$ cat config.mk
export PLATFORM = asap7
export DESIGN_NAME = serial_adder_flat
export DESIGN_NICKNAME = d
export VERILOG_FILES = /design/src/rtl/serial_adder_pkg.sv /design/src/rtl/serial_adder_if.sv /design/src/rtl/serial_fa_cell.sv /design/src/rtl/serial_adder.sv /design/src/flat_wrapper.sv
export SDC_FILE = /design/constraint.sdc
export NUM_CORES = 1
export LEC_CHECK = 0
export BUFFER_PORTS_ARGS = -buffer_cell BUFx2_ASAP7_75t_R
export CAP_MARGIN = 20
export CORE_AREA = 1 1 10.3 8.2
export CORNER = TC
export CTS_CLUSTER_SIZE = 16
export DETAILED_ROUTE_END_ITERATION = 7
export DIE_AREA = 0 0 11.3 9.2
export PLACE_DENSITY = 0.6
export REMOVE_ABC_BUFFERS = 1
export SYNTH_ARGS = -nofsm -noshare
export SYNTH_HDL_FRONTEND = slang
export SYNTH_HIERARCHICAL = 1
export SYNTH_MINIMUM_KEEP_SIZE = 0
export SYNTH_SLANG_ARGS = --single-unit
$ cat constraint.sdc
# times in ps, capacitances in fF
create_clock -name clk -period 300 [get_ports clk]
set_input_delay 60 -clock clk [delete_from_list [all_inputs] [get_ports clk]]
set_output_delay 60 -clock clk [all_outputs]
set_load 2 [all_outputs]
$ cat src/rtl/serial_adder_pkg.sv
// Shared types for the bit-serial adder: FSM state encoding and a counter-width helper.
package serial_adder_pkg;

  localparam int unsigned STATE_W = 2;

  typedef enum logic [STATE_W-1:0] {
    IDLE = 2'd0,
    RUN  = 2'd1,
    DONE = 2'd2
  } state_e;

  // Bit counter must index 0..WIDTH-1; never narrower than one bit.
  function automatic int unsigned cnt_width(input int unsigned width);
    return (width > 1) ? $clog2(width) : 1;
  endfunction

endpackage

$ cat src/rtl/serial_adder_if.sv
// Start/done handshake and operand/result bus of the bit-serial adder.
// SERIAL_ADDER_OVERFLOW_EN adds the signed-overflow flag ovf.
interface serial_adder_if #(
  parameter int unsigned WIDTH = 8
);

  logic             start;
  logic [WIDTH-1:0] a;
  logic [WIDTH-1:0] b;
  logic             cin;
  logic             busy;
  logic             done;
  logic [WIDTH-1:0] sum;
  logic             cout;
`ifdef SERIAL_ADDER_OVERFLOW_EN
  logic             ovf;
`endif

`ifdef SERIAL_ADDER_OVERFLOW_EN
  modport master (output start, a, b, cin, input busy, done, sum, cout, ovf);
  modport slave  (input start, a, b, cin, output busy, done, sum, cout, ovf);
`else
  modport master (output start, a, b, cin, input busy, done, sum, cout);
  modport slave  (input start, a, b, cin, output busy, done, sum, cout);
`endif

endinterface

$ cat src/rtl/serial_fa_cell.sv
// Single-bit combinational full adder reused by the serial adder every cycle.
module serial_fa_cell (
  input  logic a_i,
  input  logic b_i,
  input  logic ci_i,
  output logic s_o,
  output logic co_o
);

  assign s_o  = a_i ^ b_i ^ ci_i;
  assign co_o = (a_i & b_i) | (ci_i & (a_i ^ b_i));

endmodule

$ cat src/rtl/serial_adder.sv
// Bit-serial adder: one full-adder cell, LSB first, WIDTH cycles per add.
// SERIAL_ADDER_OVERFLOW_EN adds a registered two's-complement overflow flag.
module serial_adder
  import serial_adder_pkg::*;
#(
  parameter int unsigned WIDTH = 8
) (
  input logic           clk,
  input logic           rst,
  serial_adder_if.slave bus
);

  localparam int unsigned    CNT_W    = cnt_width(WIDTH);
  localparam logic [CNT_W-1:0] LAST_BIT = CNT_W'(WIDTH - 1);
  localparam logic [CNT_W-1:0] CNT_ONE  = CNT_W'(1);

  state_e           state_q;
  logic [WIDTH-1:0] a_sh_q, b_sh_q, sum_q;
  logic [WIDTH-1:0] a_sh_d, b_sh_d, sum_d;
  logic [CNT_W-1:0] cnt_q;
  logic             carry_q;
  logic             cout_q;
  logic             busy_q;
  logic             done_q;
  logic             fa_s;
  logic             fa_co;
  logic             accept_c;
  logic             last_c;
`ifdef SERIAL_ADDER_OVERFLOW_EN
  logic             ovf_q;
`endif

  serial_fa_cell u_fa (
    .a_i  (a_sh_q[0]),
    .b_i  (b_sh_q[0]),
    .ci_i (carry_q),
    .s_o  (fa_s),
    .co_o (fa_co)
  );

  // A new add may only begin when no bits are in flight.
  assign accept_c = bus.start && ((state_q == IDLE) || (state_q == DONE));
  assign last_c   = (state_q == RUN) && (cnt_q == LAST_BIT);

  assign a_sh_d = {1'b0, a_sh_q[WIDTH-1:1]};
  assign b_sh_d = {1'b0, b_sh_q[WIDTH-1:1]};
  assign sum_d  = {fa_s, sum_q[WIDTH-1:1]};

  always_ff @(posedge clk or posedge rst) begin
    if (rst) begin
      state_q <= IDLE;
      a_sh_q  <= '0;
      b_sh_q  <= '0;
      sum_q   <= '0;
      cnt_q   <= '0;
      carry_q <= 1'b0;
      cout_q  <= 1'b0;
      busy_q  <= 1'b0;
      done_q  <= 1'b0;
`ifdef SERIAL_ADDER_OVERFLOW_EN
      ovf_q   <= 1'b0;
`endif
    end else begin
      case (state_q)
        IDLE, DONE: begin
          done_q <= 1'b0;
          if (accept_c) begin
            state_q <= RUN;
            busy_q  <= 1'b1;
            a_sh_q  <= bus.a;
            b_sh_q  <= bus.b;
            carry_q <= bus.cin;
            cnt_q   <= '0;
          end else begin
            state_q <= IDLE;
            busy_q  <= 1'b0;
          end
        end
        RUN: begin
          // Sum fills from the MSB so the first (LSB) bit lands at bit 0 after WIDTH shifts.
          sum_q   <= sum_d;
          a_sh_q  <= a_sh_d;
          b_sh_q  <= b_sh_d;
          carry_q <= fa_co;
          cnt_q   <= cnt_q + CNT_ONE;
          if (last_c) begin
            state_q <= DONE;
            busy_q  <= 1'b0;
            done_q  <= 1'b1;
            cout_q  <= fa_co;
`ifdef SERIAL_ADDER_OVERFLOW_EN
            // carry_q is the carry into the MSB on the last bit.
            ovf_q   <= carry_q ^ fa_co;
`endif
          end
        end
        default: begin
          state_q <= IDLE;
          busy_q  <= 1'b0;
          done_q  <= 1'b0;
        end
      endcase
    end
  end

  assign bus.busy = busy_q;
  assign bus.done = done_q;
  assign bus.sum  = sum_q;
  assign bus.cout = cout_q;
`ifdef SERIAL_ADDER_OVERFLOW_EN
  assign bus.ovf  = ovf_q;
`endif

endmodule

$ cat src/flat_wrapper.sv
// flat-port wrapper written by rule: the top's interface ports become plain ports
module serial_adder_flat import serial_adder_pkg::*;
#(
  parameter int unsigned WIDTH = 8
)
  (clk, rst, bus_start, bus_a, bus_b, bus_cin, bus_busy, bus_done, bus_sum, bus_cout);
  serial_adder_if #(.WIDTH(WIDTH)) bus_i ();
  input logic clk;
  input logic rst;
  input wire logic [$bits(bus_i.start)-1:0] bus_start;
  input wire logic [$bits(bus_i.a)-1:0] bus_a;
  input wire logic [$bits(bus_i.b)-1:0] bus_b;
  input wire logic [$bits(bus_i.cin)-1:0] bus_cin;
  output wire logic [$bits(bus_i.busy)-1:0] bus_busy;
  output wire logic [$bits(bus_i.done)-1:0] bus_done;
  output wire logic [$bits(bus_i.sum)-1:0] bus_sum;
  output wire logic [$bits(bus_i.cout)-1:0] bus_cout;
  assign bus_i.start = bus_start;
  assign bus_i.a = bus_a;
  assign bus_i.b = bus_b;
  assign bus_i.cin = bus_cin;
  assign bus_busy = bus_i.busy;
  assign bus_done = bus_i.done;
  assign bus_sum = bus_i.sum;
  assign bus_cout = bus_i.cout;
  serial_adder #(.WIDTH(WIDTH)) u_core (.clk(clk), .rst(rst), .bus(bus_i));
endmodule
==> results of run 1 <==
metrics by stage:
step / std cells / utilization, % / power (uW) / cell area (sq um)
6_report: 254 / 42.0 / 607 / 27.2
5_1_grt: 254 / 42.0 / 632 / 27.2
4_1_cts: 254 / 42.0 / 610 / 27.2
3_5_place_dp: 246 / 40.8 / 529 / 26.4
3_3_place_gp: 246 / 40.8 / 527 / 26.4
2_1_floorplan: 160 / - / 470 / 22.4
critical path, delay by kind of cell (launching register included):
family / cells / cell delay [ps]
buffers and inverters: 3 / 76
flip-flops: 1 / 80
power breakdown:
part | total (uW) | switching (uW) | internal (uW)
logic | 302 | 155 | 147
registers | 222 | 21.8 | 201
clock network | 82.3 | 40.0 | 42.3
total | 607 | 217 | 390
cell type report:
class / count / area, sq um
repair buffers: 34 / 2.54
fillers: 357 / 37.6
multi-input cells: 63 / 7.64
tie cells: 31 / 1.36
flip-flops and latches: 31 / 11.8
clock buffers: 8 / 0.787
inverters: 35 / 1.62
well taps: 52 / 1.52
registers in the layout, indices dropped and copies added (netlist names):
signal / cells
u_core/carry_q: 1
u_core/cnt_q: 3
u_core/bus.sum: 8
u_core/a_sh_q: 8
u_core/bus.cout: 1
u_core/bus.busy: 1
u_core/b_sh_q: 8
u_core/bus.done: 1
cells in the mapped netlist, drive strengths merged:
| library cell | number | share of area (%) |
|---|---|---|
| TIEHI | 1 | 0.20 |
| AND2 | 1 | 0.40 |
| OR4 | 1 | 0.46 |
| OA31 | 1 | 0.99 |
| AO22 | 1 | 0.60 |
| NOR2 | 1 | 0.40 |
| OR3 | 9 | 3.6 |
| AND5 | 1 | 1.3 |
| AO21 | 2 | 0.79 |
| NAND2 | 1 | 0.66 |
| AO31 | 1 | 1.1 |
| AOI221 | 1 | 0.93 |
| AO32 | 3 | 1.8 |
| BUF | 10 | 4.4 |
| AND3 | 15 | 6.0 |
| DFFASRHQN | 31 | 53 |
| INV | 35 | 7.3 |
| FA | 1 | 0.93 |
| AO221 | 14 | 10 |
| OA21 | 10 | 4.6 |
metal layers:
layer  vias up  wire [um]  global-route usage (%)
M1         563          -                       -
M2         850        160                    12.1
M3          76        169                    7.93
M4          22         47                    2.69
M5           0         18                    2.01
M6           0          0                       0
M7           -          0                       0
path summary, 6_finish.rpt:
check / startpoint / cells after the start / slack (ps) / endpoint
setup / recovery: u_core/bus.done$_DFFE_PP0P_ / 3 / 34 / bus_done
hold / removal: bus_cin / 3 / 29 / u_core/carry_q$_DFFE_PP0P_
setup reg to reg: u_core/bus.busy$_DFFE_PP0P_ / 4 / 53 / u_core/b_sh_q[7]$_DFFE_PP0P_
hold reg to reg: u_core/carry_q$_DFFE_PP0P_ / 1 / 61 / u_core/carry_q$_DFFE_PP0P_
max in group asynchronous: rst / 3 / 229 / u_core/bus.sum[6]$_DFFE_PP0P_
min in group asynchronous: rst / 3 / 39 / u_core/a_sh_q[7]$_DFFE_PP0P_
kinds of logic (layout without fill, tap and decap cells):
family / after synthesis / count (layout) / synth area share, %
buffers and inverters: 45 / 77 / 11.8
AOI/OAI and AO/OA: 33 / 33 / 21.0
DFF: 31 / 31 / 53.3
and+or+nand+nor: 29 / 29 / 12.8
adders and majority gates: 1 / 1 / 0.927
other: 1 / 31 / 0.199
==> out/results.tsv, run 1 <==
metric	value	unit
standard cell with the maximum stage delay on the critical path	DFFASRHQNx1_ASAP7_75t_R	
final weighted congestion in routability-driven placement	0.474	
power per cell area	22300	mW/mm^2
number of levels in the clock H-tree	2	
clock tree from TritonCTS	built	
post-CTS resize count	0	
CP cell instances	INVx1 > BUFx3 > BUFx2	
critical-path maximum fanout	10	
max_slew headroom	69.5	%
worst setup slack after layout	33.5	ps
register area share after synthesis	53.3	%
data required time at the worst endpoint	240	ps
setup tns final	0	ps
number of distinct standard cells referenced by the synthesized netlist	23	
setup fix buffers added after clock tree synthesis	0	
library cell used as clock root buffer	BUFx2_ASAP7_75t_R	
clock skew	3.96	ps
pin count of the biggest net entering global routing	32	
hold buffers post-CTS	0	
area inside the core boundary	64.8	sq um
pre-CTS setup slack	56.3	ps
estimated wirelength of the detail-placed design	276	um
Worst Setup Path Type	reg -> out	
count of max-cap constraint violations	0	
clock net sink count	31	
flops & latches, synth	31	
Max Fclk	3.75	GHz
worst voltage drop across the vdd grid	4.81	mV
element type at the critical path start	flop	
vias after detailed routing	1511	
endpoints failing setup	0	
Port-buffer cells	30	
slew of the pin with the lowest slew margin	97.5	ps
Antenna Cells	0	
count of boundary I/O pins	31	
unrepaired setup endpoints after global routing	no	
post-synthesis average cell area	0.157	sq um
Hold Vio Cnt, Final	0	
vertical die dimension	9.20	um
proportion of layout cells with a drive suffix above 1	38.1	%
width of the die	11.3	um
number of warnings printed during yosys synthesis	34	
CTS max path bufs	2	
final worst path period need	266	ps
synthesized instance count	140	
largest incremental delay on the critical path	80	ps
nature of the critical path endpoint	output pin	
final-layout worst hold slack	29.4	ps
vias in the first global route	1416	
Hold Path Class	in -> reg	
number of DRC violations after detailed-routing iteration 0	56	
fin nets	222	
WL per Instance	1.56	um
leading cell type in the layout, fill and taps excluded	BUFx2_ASAP7_75t_R	
reported leakage power	0.0159	uW
commonest cells after routing, fill and taps aside	BUFx2_ASAP7_75t_R (36), INVx1_ASAP7_75t_R (32), DFFASRHQNx1_ASAP7_75t_R (31), TIEHIx1_ASAP7_75t_R (31), AND3x1_ASAP7_75t_R (15)	
insertion delay to the later sink of the worst-skew pair	50	ps
number of buffers created by CTS	5	
fraction of the cycle the final worst path needs	88.8	%
routed vias/inst	5.95	
initial core utilization	34.0	%
GR Util All Layers	4.95	%
global-route wire length before repair	648	um
DRT antenna net count	0	
Detailed Routing Iterations Pass 1	4	
post-CTS clock slew at the launch and capture registers of the worst setup and hold paths	28	ps
Critical Path AT	206	ps
area growth from synthesis to layout	23.5	%
Post-route DRC	0	
wire length after detailed routing	396	um
number of pins exceeding their max-slew limit in the final report	0	
Syn Std Cell Area	22.0	sq um
Die Area	104	sq um
outcome	complete, no violations	
row count	26	
total global routing overflow	0	
Note: power is estimated with default switching activity, not from simulation.
==> run 2, diff against run 1 <==
CORE_AREA = 1 1 9.1 9.3   (was 1 1 10.3 8.2)
DIE_AREA = 0 0 10.1 10.3   (was 0 0 11.3 9.2)
REMOVE_ABC_BUFFERS = not set   (was 1)
==> out/results.tsv, run 2 (synthesis results as in run 1) <==
metric	value	unit	change
wire length on M2	150	um	was 160 um
proportion of layout cells with a drive suffix above 1	38.4	%	was 38.1%
endpoints failing setup	0		unchanged
global-route wire length before repair	678	um	was 648 um
fin nets	223		was 222
number of buffers created by CTS	5		unchanged
library cell used as clock root buffer	BUFx2_ASAP7_75t_R		unchanged
Reg-to-Reg End	u_core/a_sh_q[4]$_DFFE_PP0P_		was u_core/b_sh_q[7]$_DFFE_PP0P_
number of levels in the clock H-tree	2		unchanged
vias after detailed routing	1529		was 1511
Antenna Cells	0		unchanged
insertion delay to the later sink of the worst-skew pair	51	ps	was 50 ps
final-layout worst hold slack	26.8	ps	was 29.4 ps
Detailed Routing Iterations Pass 1	4		unchanged
worst setup path startpoint	u_core/bus.done$_DFFE_PP0P_		unchanged
Worst Setup Path Type	reg -> out		unchanged
Reg2Reg Setup Slack	69	ps	was 53 ps
max_slew headroom	70.8	%	was 69.5%
width of the die	10.1	um	was 11.3 um
clock skew	5.26	ps	was 3.96 ps
outcome	complete, no violations		unchanged
Critical Path AT	206	ps	about the same
vias in the first global route	1520		was 1416
DP Cell Count	255		was 246
worst r2r path cells	3		was 4
GR Util All Layers	5.19	%	was 4.95%
fraction of the cycle the final worst path needs	88.8	%	about the same
standard cell with the maximum stage delay on the critical path	DFFASRHQNx1_ASAP7_75t_R		unchanged
pin count of the biggest net entering global routing	32		unchanged
reported leakage power	0.0161	uW	was 0.0159 uW
final worst path period need	266	ps	about the same
data required time at the worst endpoint	240	ps	about the same
CP cell instances	INVx1 > BUFx3 > BUFx2		unchanged
critical-path maximum fanout	10		unchanged
estimated wirelength of the detail-placed design	297	um	was 276 um
row count	30		was 26
leading cell type in the layout, fill and taps excluded	BUFx2_ASAP7_75t_R		unchanged
number of pins exceeding their max-slew limit in the final report	0		unchanged
final weighted congestion in routability-driven placement	0.513		was 0.474
number of DRC violations after detailed-routing iteration 0	67		was 56
DRT antenna net count	0		unchanged
wire length after detailed routing	419	um	was 396 um
Die Area	104	sq um	about the same
core occupancy in the finished layout	42.3	%	was 42.0%
vertical die dimension	10.3	um	was 9.20 um
nature of the critical path endpoint	output pin		unchanged
CTS max path bufs	2		unchanged
slew of the pin with the lowest slew margin	93.6	ps	was 97.5 ps
total global routing overflow	0		unchanged
count of boundary I/O pins	31		unchanged
count of max-cap constraint violations	0		unchanged
post-CTS clock slew at the launch and capture registers of the worst setup and hold paths	32	ps	was 28 ps
total M3 wirelength after detailed routing	197	um	was 169 um
Hold Path Class	in -> reg		unchanged
area inside the core boundary	65.2	sq um	was 64.8 sq um
Port-buffer cells	30		unchanged
routed wire length on M4	41	um	was 47 um
area growth from synthesis to layout	25.1	%	was 23.5%
initial core utilization	33.8	%	was 34.0%
hold buffers post-CTS	0		unchanged
WL per Instance	1.59	um	was 1.56 um
clock net sink count	31		unchanged
Max Fclk	3.76	GHz	was 3.75 GHz
element type at the critical path start	flop		unchanged
final instance count without filler cells	263		was 254
power per cell area	22200	mW/mm^2	was 22300 mW/mm^2
setup fix buffers added after clock tree synthesis	0		unchanged
setup tns final	0	ps	unchanged
clock tree from TritonCTS	built		unchanged
post-CTS resize count	0		unchanged
largest incremental delay on the critical path	81	ps	was 80 ps
Post-route DRC	0		unchanged
worst voltage drop across the vdd grid	4.53	mV	was 4.81 mV
routed vias/inst	5.81		was 5.95
unrepaired setup endpoints after global routing	no		unchanged
Hold Vio Cnt, Final	0		unchanged
reg-to-reg startpoint	u_core/bus.busy$_DFFE_PP0P_		unchanged
Worst Setup EP	bus_done		unchanged
commonest cells after routing, fill and taps aside	BUFx2_ASAP7_75t_R (35), INVx1_ASAP7_75t_R (32), DFFASRHQNx1_ASAP7_75t_R (31), TIEHIx1_ASAP7_75t_R (31), AND3x1_ASAP7_75t_R (15)		was BUFx2_ASAP7_75t_R (36), INVx1_ASAP7_75t_R (32), DFFASRHQNx1_ASAP7_75t_R (31), TIEHIx1_ASAP7_75t_R (31), AND3x1_ASAP7_75t_R (15)
## run 2: changes by cell type in the layout (fill, tap and decap cells not counted)
cell / previous run / this run
BUFx10_ASAP7_75t_R: 0 / 1
BUFx2_ASAP7_75t_R: 36 / 35
BUFx3_ASAP7_75t_R: 4 / 5
BUFx8_ASAP7_75t_R: 2 / 1
INVx3_ASAP7_75t_R: 3 / 4
## run 2: area by class of cell
class	instances	area [sq um]
Tap cell	60	1.75
Sequential cell	31	11.8
Inverter	35	1.62
Clock buffer	7	0.744
Fill cell	353	37.6
Clock inverter	1	0.0729
Timing Repair Buffer	35	2.62
Tie cell	31	1.36
Multi-Input combinational cell	63	7.64
## run 2: worst min path at each step
| stage | start | end | slack, ps | depth (start not counted) |
|---|---|---|---|---|
| after global placement | u_core/carry_q$_DFFE_PP0P_ | u_core/carry_q$_DFFE_PP0P_ | 62 | 1 |
| after global routing | bus_cin | u_core/carry_q$_DFFE_PP0P_ | 24 | 3 |
| after floorplan | u_core/carry_q$_DFFE_PP0P_ | u_core/carry_q$_DFFE_PP0P_ | 59 | 1 |
| after detailed placement | u_core/carry_q$_DFFE_PP0P_ | u_core/carry_q$_DFFE_PP0P_ | 63 | 1 |
| final | bus_cin | u_core/carry_q$_DFFE_PP0P_ | 27 | 3 |
| after CTS | bus_cin | u_core/carry_q$_DFFE_PP0P_ | 26 | 3 |
## run 2: through the flow
step           setup WS (ps)  cell area (sq um)  power, uW
2_1_floorplan           94.4               23.3        499
3_3_place_gp            75.5               26.7        529
3_5_place_dp            73.3               26.7        531
4_1_cts                 31.0               27.6        617
5_1_grt                 21.5               27.6        636
6_report                33.7               27.6        612
## run 2: worst max-delay path: cells and delay by family (launching register included)
family	cells	cell delay, ps
buffers and inverters	3	74
flip-flops	1	81
## run 2: power breakdown
group          switching [uW]  internal, uW
combinational             154           147
sequential               24.4           200
clock                    42.8          43.3
total                     221           391
## run 2: metal layers
layer	global-route usage, %	part of all wire (%)	vias up
M7	0	0	-
M6	0	0	0
M5	3.30	7.2	0
M4	1.87	9.8	26
M3	9.68	47	109
M2	10.8	36	829
M1	-	-	565
